[src/rtl/tdm_demux_pkg.sv]
// -----------------------------------------------------------------------------
// tdm_demux_pkg
//   Shared definitions for the 1-to-4 TDM demultiplexer: channel count,
//   select width, select codes and the select-to-one-hot decode helper.
//   Optional feature macro used by the top level: TDM_DEMUX_STATS_EN.
// -----------------------------------------------------------------------------
package tdm_demux_pkg;

    localparam int NUM_CH = 4;
    localparam int SEL_W  = 2;

    typedef enum logic [SEL_W-1:0] {
        CH0 = 2'b00,
        CH1 = 2'b01,
        CH2 = 2'b10,
        CH3 = 2'b11
    } chan_sel_e;

    // Decode a channel select code into a one-hot channel vector.
    function automatic logic [NUM_CH-1:0] sel_onehot(input logic [SEL_W-1:0] sel);
        logic [NUM_CH-1:0] oh;
        case (sel)
            CH0:     oh = 4'b0001;
            CH1:     oh = 4'b0010;
            CH2:     oh = 4'b0100;
            CH3:     oh = 4'b1000;
            default: oh = 4'b0000;
        endcase
        return oh;
    endfunction

endpackage

[src/rtl/tdm_demux_chan.sv]
// -----------------------------------------------------------------------------
// tdm_demux_chan
//   One-entry output buffer with a valid/ready handshake towards a consumer.
//   A fill loads the word and sets valid; a drain (valid & ready) without a
//   fill clears valid while the data register keeps its last value.
//   Fill and drain in the same cycle keep valid high with the new word.
// Ports
//   clk          in   clock, rising edge
//   rst          in   asynchronous active-high reset
//   fill_i       in   load data_i into the buffer this cycle
//   data_i       in   WIDTH word to load
//   ready_i      in   consumer takes the buffered word this cycle
//   valid_o      out  buffer holds a valid word (registered)
//   data_o       out  buffered word (registered)
//   can_accept_o out  buffer is empty or is being drained this cycle
// -----------------------------------------------------------------------------
module tdm_demux_chan #(
    parameter int WIDTH = 1
) (
    input  logic             clk,
    input  logic             rst,
    input  logic             fill_i,
    input  logic [WIDTH-1:0] data_i,
    input  logic             ready_i,
    output logic             valid_o,
    output logic [WIDTH-1:0] data_o,
    output logic             can_accept_o
);

    logic             valid_q;
    logic             valid_d;
    logic [WIDTH-1:0] data_q;
    logic [WIDTH-1:0] data_d;

    // Next-state for the buffer: fill wins over drain so a same-cycle
    // drain and refill produces no bubble.
    always_comb begin
        valid_d = valid_q;
        data_d  = data_q;
        if (fill_i) begin
            valid_d = 1'b1;
            data_d  = data_i;
        end else if (valid_q && ready_i) begin
            valid_d = 1'b0;
        end else begin
            valid_d = valid_q;
            data_d  = data_q;
        end
    end

    // Buffer state registers.
    always_ff @(posedge clk or posedge rst) begin
        if (rst) begin
            valid_q <= 1'b0;
            data_q  <= {WIDTH{1'b0}};
        end else begin
            valid_q <= valid_d;
            data_q  <= data_d;
        end
    end

    assign valid_o      = valid_q;
    assign data_o       = data_q;
    assign can_accept_o = ~valid_q | ready_i;

endmodule

[src/rtl/tdm_demux4.sv]
// -----------------------------------------------------------------------------
// tdm_demux4
//   1-to-4 demultiplexer for a time-multiplexed bus. The word on in_data is
//   routed to the channel selected by {s1,s0} and held in that channel's
//   one-entry buffer until its consumer takes it. in_ready is combinational
//   and reflects only the currently selected channel, so upstream may change
//   the select while stalled.
//   Optional feature: define TDM_DEMUX_STATS_EN to add saturating
//   per-channel accepted-word counters cnt0..cnt3 (parameter CNT_W).
// Ports
//   clk, rst          clock (rising edge), asynchronous active-high reset
//   in_data/in_valid  muxed input word and its valid
//   in_ready          word accepted this cycle when in_valid is also high
//   s1, s0            channel select: 00->ch0 .. 11->ch3
//   out0..out3        channel buffered data
//   v0..v3            channel buffer valid
//   r0..r3            channel consumer ready
//   cnt0..cnt3        channel accepted-word count (stats build only)
// -----------------------------------------------------------------------------
module tdm_demux4
    import tdm_demux_pkg::*;
#(
    parameter int WIDTH = 1
`ifdef TDM_DEMUX_STATS_EN
    , parameter int CNT_W = 8
`endif
) (
    input  logic             clk,
    input  logic             rst,
`ifdef TDM_DEMUX_STATS_EN
    output logic [CNT_W-1:0] cnt0,
    output logic [CNT_W-1:0] cnt1,
    output logic [CNT_W-1:0] cnt2,
    output logic [CNT_W-1:0] cnt3,
`endif
    input  logic [WIDTH-1:0] in_data,
    input  logic             in_valid,
    output logic             in_ready,
    input  logic             s1,
    input  logic             s0,
    output logic [WIDTH-1:0] out0,
    output logic [WIDTH-1:0] out1,
    output logic [WIDTH-1:0] out2,
    output logic [WIDTH-1:0] out3,
    output logic             v0,
    output logic             v1,
    output logic             v2,
    output logic             v3,
    input  logic             r0,
    input  logic             r1,
    input  logic             r2,
    input  logic             r3
);

    logic [SEL_W-1:0]  sel_s;
    logic [NUM_CH-1:0] ready_s;
    logic [NUM_CH-1:0] can_accept_s;
    logic [NUM_CH-1:0] valid_s;
    logic [NUM_CH-1:0] fill_s;
    logic [WIDTH-1:0]  data_s [NUM_CH];
    logic              accept_s;

    assign sel_s    = {s1, s0};
    assign ready_s  = {r3, r2, r1, r0};
    assign in_ready = can_accept_s[sel_s];
    assign accept_s = in_valid & in_ready;

    // Route an accepted word to exactly one channel; nothing is filled
    // while the input is idle or stalled.
    always_comb begin
        fill_s = {NUM_CH{1'b0}};
        if (accept_s) begin
            fill_s = sel_onehot(sel_s);
        end else begin
            fill_s = {NUM_CH{1'b0}};
        end
    end

    for (genvar k = 0; k < NUM_CH; k++) begin : g_chan
        tdm_demux_chan #(
            .WIDTH(WIDTH)
        ) u_chan (
            .clk          (clk),
            .rst          (rst),
            .fill_i       (fill_s[k]),
            .data_i       (in_data),
            .ready_i      (ready_s[k]),
            .valid_o      (valid_s[k]),
            .data_o       (data_s[k]),
            .can_accept_o (can_accept_s[k])
        );
    end

    assign out0 = data_s[0];
    assign out1 = data_s[1];
    assign out2 = data_s[2];
    assign out3 = data_s[3];
    assign v0   = valid_s[0];
    assign v1   = valid_s[1];
    assign v2   = valid_s[2];
    assign v3   = valid_s[3];

`ifdef TDM_DEMUX_STATS_EN
    localparam logic [CNT_W-1:0] CNT_MAX = {CNT_W{1'b1}};

    logic [CNT_W-1:0] cnt_q [NUM_CH];
    logic [CNT_W-1:0] cnt_d [NUM_CH];

    // Saturating increment on each accept to the channel; never wraps.
    always_comb begin
        for (int k = 0; k < NUM_CH; k++) begin
            cnt_d[k] = cnt_q[k];
            if (fill_s[k] && (cnt_q[k] != CNT_MAX)) begin
                cnt_d[k] = cnt_q[k] + {{(CNT_W-1){1'b0}}, 1'b1};
            end else begin
                cnt_d[k] = cnt_q[k];
            end
        end
    end

    // Counter registers, cleared only by reset.
    always_ff @(posedge clk or posedge rst) begin
        if (rst) begin
            for (int k = 0; k < NUM_CH; k++) begin
                cnt_q[k] <= {CNT_W{1'b0}};
            end
        end else begin
            for (int k = 0; k < NUM_CH; k++) begin
                cnt_q[k] <= cnt_d[k];
            end
        end
    end

    assign cnt0 = cnt_q[0];
    assign cnt1 = cnt_q[1];
    assign cnt2 = cnt_q[2];
    assign cnt3 = cnt_q[3];
`else
    // No statistics in this build.
`endif

endmodule

[config.mk]
export PLATFORM = asap7
export DESIGN_NAME = tdm_demux4
export DESIGN_NICKNAME = d
export VERILOG_FILES = /design/src/rtl/tdm_demux_pkg.sv /design/src/rtl/tdm_demux_chan.sv /design/src/rtl/tdm_demux4.sv
export SDC_FILE = /design/constraint.sdc
export NUM_CORES = 1
export LEC_CHECK = 0
export ABC_AREA = 1
export BUFFER_PORTS_ARGS = -buffer_cell BUFx2_ASAP7_75t_R
export CAP_MARGIN = 5
export CORE_ASPECT_RATIO = 0.75
export CORE_MARGIN = 1
export CORE_UTILIZATION = 31
export CORNER = BC
export DETAILED_ROUTE_END_ITERATION = 8
export MAX_ROUTING_LAYER = M5
export RECOVER_POWER = 25
export SLEW_MARGIN = 20
export SYNTH_ARGS = -nofsm -noshare
export SYNTH_HDL_FRONTEND = slang
export SYNTH_HIERARCHICAL = 1
export SYNTH_MINIMUM_KEEP_SIZE = 0
export SYNTH_SLANG_ARGS = --single-unit
[constraint.sdc]
# times in ps, capacitances in fF
create_clock -name clk -period 180 [get_ports clk]
set_input_delay 27 -clock clk [delete_from_list [all_inputs] [get_ports clk]]
set_output_delay 27 -clock clk [all_outputs]
set_load 3 [all_outputs]
=== Yosys cells after proc, flatten, opt, wreduce, memory -nomap -nowiden ===
Index checks and enable logic that the tools add are counted.

* Register bits: 8
* Input bits: 10
* Output and inout port bits: 9

* $lt $le $gt $ge: 1
* Equality and inequality tests: 3
* Multiplexer cells: 12
* Bitwise gates (word level): 9
* Reduce and logical (&&, ||, !) cells: 9

{| class="wikitable"
|+ Operators by type and width
! cell !! count
|-
| $pmux W4 S4 || 1
|-
| $mux W1 || 9
|-
| $reduce_bool A2 Y1 || 4
|-
| $eq A2 B2 Y1 const B || 2
|-
| $logic_and A1 B1 Y1 || 4
|-
| $mux W4 || 1
|-
| $not A1 Y1 || 4
|-
| $or A1 B1 Y1 || 4
|-
| $lt A2 B3 Y1 const B || 1
|-
| $bmux W1 S2 || 1
|-
| $eq A2 B1 Y1 const B || 1
|-
| $logic_not A2 Y1 || 1
|-
| $and A1 B1 Y1 || 1
|}

=== Depth between registers and ports, before layout ===
* Word-level depth: 7
* Gate-level depth with buffers: 7
* Gate-level depth less buffers: 7

=== Cells and area by module ===
The synthesis kept the hierarchy.

{| class="wikitable"
|+ Modules (own cells, without submodules)
! module !! times used !! cells an instance !! area each (µm²) !! seq. area each (µm²)
|-
| tdm_demux_chan || 4 || 11 || 1.443 || 0.758
|-
| tdm_demux4 || 1 || 18 || 1.648 || 0.000
|}

=== Least setup slack after synthesis ===
No wires, ideal clock.

* Path kind: reg2reg
* From: reg g_chan[0].u_chan.valid_q
* To: reg g_chan[0].u_chan.data_q
* Arrival time: 145.3 ps
* Data required time: 173.9 ps
* Setup slack: 28.6 ps
* Stages on the path, launching flop included: 8
* Path buffers: 0
* Period minus slack after synthesis: 151.4 ps
* Cell sequence: DFFASRHQNx1 -> OR2x2 -> NAND2x1 -> AOI21x1 -> OAI21x1 -> NOR2x1 -> NAND2x2 -> OAI21x1

* Word-level cells in the longest chain between the ends: 6

{| class="wikitable"
|+ Ends and longest elaborated chain
! what !! RTL line !! text
|-
| start, declared || tdm_demux_chan.sv:30 || <nowiki>logic valid_q;</nowiki>
|-
| start signal, assigned || tdm_demux_chan.sv:57 || <nowiki>valid_q <= valid_d;</nowiki>
|-
| $not A1 Y1 || tdm_demux_chan.sv:64 || <nowiki>assign can_accept_o = ~valid_q | ready_i;</nowiki>
|-
| $or A1 B1 Y1 || tdm_demux_chan.sv:64 ||
|-
| named net can_accept_s[0] || tdm_demux4.sv:57 || <nowiki>logic [NUM_CH-1:0] can_accept_s;</nowiki>
|-
| $bmux W1 S2 || tdm_demux4.sv:65 || <nowiki>assign in_ready = can_accept_s[sel_s];</nowiki>
|-
| $mux W1 (not written as such) || tdm_demux4.sv:65 ||
|-
| $and A1 B1 Y1 || tdm_demux4.sv:66 || <nowiki>assign accept_s = in_valid & in_ready;</nowiki>
|-
| $mux W4 || tdm_demux4.sv:72 || <nowiki>if (accept_s) begin</nowiki>
|-
| named net fill_s[0] || tdm_demux4.sv:59 || <nowiki>logic [NUM_CH-1:0] fill_s;</nowiki>
|-
| end signal, assigned || tdm_demux_chan.sv:55 || <nowiki>data_q <= {WIDTH{1'b0}};</nowiki>
|-
| end signal, assigned || tdm_demux_chan.sv:58 || <nowiki>data_q <= data_d;</nowiki>
|-
| end, declared || tdm_demux_chan.sv:32 || <nowiki>logic [WIDTH-1:0] data_q;</nowiki>
|}

The timed path passes the listed nets, and every way through them passes these cells. The select of a mux whose other input is x is not followed.
A chain may end at the register's enable or synchronous reset.

=== Final worst setup path ===
* From: reg g_chan[1].u_chan.valid_q
* To: out in_ready

* Word-level cells in the longest chain between the ends: 4

{| class="wikitable"
|+ Ends and longest elaborated chain
! what !! RTL line !! text
|-
| start, declared || tdm_demux_chan.sv:30 ||
|-
| start signal, assigned || tdm_demux_chan.sv:57 ||
|-
| $not A1 Y1 || tdm_demux_chan.sv:64 ||
|-
| $or A1 B1 Y1 || tdm_demux_chan.sv:64 ||
|-
| named net can_accept_s[1] || tdm_demux4.sv:57 ||
|-
| $bmux W1 S2 || tdm_demux4.sv:65 ||
|-
| $mux W1 (not written as such) || tdm_demux4.sv:65 ||
|-
| end, declared || tdm_demux4.sv:38 || <nowiki>output logic in_ready,</nowiki>
|}

The timed path passes the listed nets, and every way through them passes these cells. The select of a mux whose other input is x is not followed.

==> run_results.csv <==
group,metric,value,unit
sta,worst_clock_skew,1.43,ps
sta,setup_viol,0,
sta,final_hold_viol_count,0,
clock_network,postCtsHoldBufs,0,
setup_path,crit_type,"reg -> out",
global_routing,grt_pass1_wl,216,um
clock_network,cts_num_sinks,8,
yosys,yosysSeqAreaShare,0.409,
setup_path,path_max_fanout,2,
floorplan,start_util,0.326,
run_status,status,"finished clean",
placement,port_buffers,18,
setup_path,worst_ep_required_time,153,ps
sta,worst_pin_slew,35.0,ps
setup_path,endpoint,"in_ready",
detailed_routing,drcViolationCount,0,
setup_path,cp.arrival,147,ps
sta,maxClockFrequency,5.74,GHz
sta,finalCriticalPeriod,174,ps
layout,fin_area,10.5,um^2
placement,gp_congestion,0.499,
layout,drive_gt1_frac,0.391,
floorplan,rows,15,
layout,syn_to_final_growth,41.7,%
setup_path,endpoint_kind,"primary output",
yosys,synthCells,62,
placement,dpl-instance-area,9.78,um^2
yosys,syn_area,7.42,um^2
sta,finalCritPeriodShare,0.967,
detailed_routing,wl_per_cell,1.06,um
layout,n_fill_cell,142,
detailed_routing,final_antenna_net_count,0,
clock_network,cts-root-buf,"BUFx2",
pwr,p_leak,5.42,nW
floorplan,die-height,6.24,um
sta,rsz0062_at_grt,"false",
floorplan,coreArea,22.7,um^2
layout,multiInputGateArea,3.44,um^2
setup_path,start_kind,"flop",
detailed_routing,drt_iter0_drc,7,
hold_path,hold_path.class,"in -> async",
layout,nets,104,
setup_path,startpoint,"g_chan[1].u_chan/valid_o",
clock_network,cts-buffers-inserted,3,
sta,tns,0,ps
clock_network,insertion_delay,28,ps
detailed_routing,vias,532,
detailed_routing,routed_wl,129,um
detailed_routing,avgViaCountPerCell,4.36,
yosys,syn_avg_cell_area,0.120,um^2
setup_path,worstReg2RegStart,"g_chan[1].u_chan/valid_o",
setup_path,r2r_setup_slack,22,ps
pwr,ir_worst_vdd,5760,uV
floorplan,fp.dieArea,47.7,um^2
clock_network,htree_levels,1,
yosys,ys_warn_count,36,
global_routing,grt_overflow_total,0,
yosys,synth_cell_types,11,
layout,ff_latch_area,3.03,um^2
flow_run,maxCapViolCount,0,
clock_network,cts_max_path_buffers,2,
sta,finalMaxSlewViolations,0,
clock_network,clk_pin_slew,12,ps
global_routing,grt_use_total,0.0492,
placement,place_hpwl,110,um
floorplan,fp.dieW,7.65,um
layout,antenna_cells,0,
setup_path,worstReg2RegEnd,"g_chan[0].u_chan/data_o",
yosys,synth_seq_cells,8,
global_routing,grt_max_degree,6,
global_routing,first_global_vias,549,
clock_network,cts_tree,"built",
detailed_routing,dr.pass1.iters,2,
floorplan,io_pins,19,
sta,relSlewSlack,0.891,
pwr,power_density,18000,mW/mm^2
setup_path,r2r_cells,7,
-- final cells by class --
type / instances / area share
Tie cell: 8 / 0.0333
Multi-Input combinational cell: 32 / 0.327
Tap cell: 30 / 0.0832
Timing Repair Buffer: 23 / 0.168
Inverter: 18 / 0.0791
Sequential cell: 8 / 0.288
Clock buffer: 3 / 0.0208
-- through the flow --
step / worst slack [ps] / cells / hold slack, ps / util / total power [mW]
after CTS: 0.827 / 121 / 1.08 / 0.455 / 0.189
after global routing: 0.906 / 122 / 0.965 / 0.462 / 0.197
final: 5.85 / 122 / 0.449 / 0.462 / 0.189
after global placement: 21.5 / 114 / 33.3 / 0.430 / 0.139
after detailed placement: 19.2 / 114 / 33.4 / 0.430 / 0.140
after floorplan: 28.6 / 66 / 13.9 / - / 0.115
-- worst min path at each step --
stage / start / endpoint / cells after the start
4_1_cts: rst / g_chan[3].u_chan/data_o / 2
2_1_floorplan: rst / g_chan[0].u_chan/data_o / 1
3_3_place_gp: rst / g_chan[3].u_chan/data_o / 2
3_5_place_dp: rst / g_chan[3].u_chan/data_o / 2
5_1_grt: rst / g_chan[2].u_chan/data_o / 2
6_report: rst / g_chan[3].u_chan/data_o / 2
-- cell families after synthesis --
family / synth area share
simple gates: 0.283
buf+inv: 0.112
compound gates: 0.173
other cells: 0.0236
flops: 0.409
-- cells in the mapped netlist --
cell type	instances	area share
INVx1	17	0.10
OAI21x1	9	0.14
DFFASRHQNx1	8	0.41
NAND2x1	8	0.094
NAND2x2	4	0.079
NOR2x1	4	0.047
OR2x2	4	0.047
TIEHIx1	4	0.024
AOI21x1	2	0.031
INVx4	1	0.012
OR2x4	1	0.016
-- registers in the layout, indices dropped and copies added, names as in the netlist --
register,flops
g_chan.u_chan/data_o,4
g_chan.u_chan/valid_o,4
-- critical path, stage by stage, from the launching register on --
cell         delay, ps
DFFASRHQNx1         43
OR2x2               19
NAND2x1              9
AOI21x1             13
OR2x6               20
BUFx3               14
-- cells in the final DEF, fill, tap and decap left out --
cell type / netlist / final
NAND2x2: 4 / 4
BUFx3: 0 / 6
DFFASRHQNx1: 8 / 8
TIEHIx1: 4 / 8
NAND2x1: 8 / 8
OAI21x1: 9 / 9
INVx1: 17 / 17
OR2x2: 4 / 4
AOI21x1: 2 / 2
OR2x6: 0 / 1
NOR2x1: 4 / 4
INVx4: 1 / 1
BUFx2: 0 / 20
-- repair_timing --
action                                  CTS  global route
gates cloned                              0             0
pin swaps                                 0             3
setup buffers                             4             1
gates resized for setup                   0             2
endpoints found under the setup margin    1             1
-- report_power, final --
part,internal (mW),leakage [nW],switching (mW)
registers,0.0655,0.884,0.00769
clock network,0.0223,0.130,0.0230
logic,0.0315,4.40,0.0393
-- routing by layer --
metal | up-vias | global-route usage | wire length (um)
M1 | 227 | - | -
M2 | 264 | 0.0904 | 63
M3 | 28 | 0.0597 | 50
M4 | 13 | 0.0147 | 6
M5 | 0 | 0.0231 | 8
M6 | 0 | - | 0
M7 | - | - | 0
No activity file was read; power rests on OpenSTA's default activity.
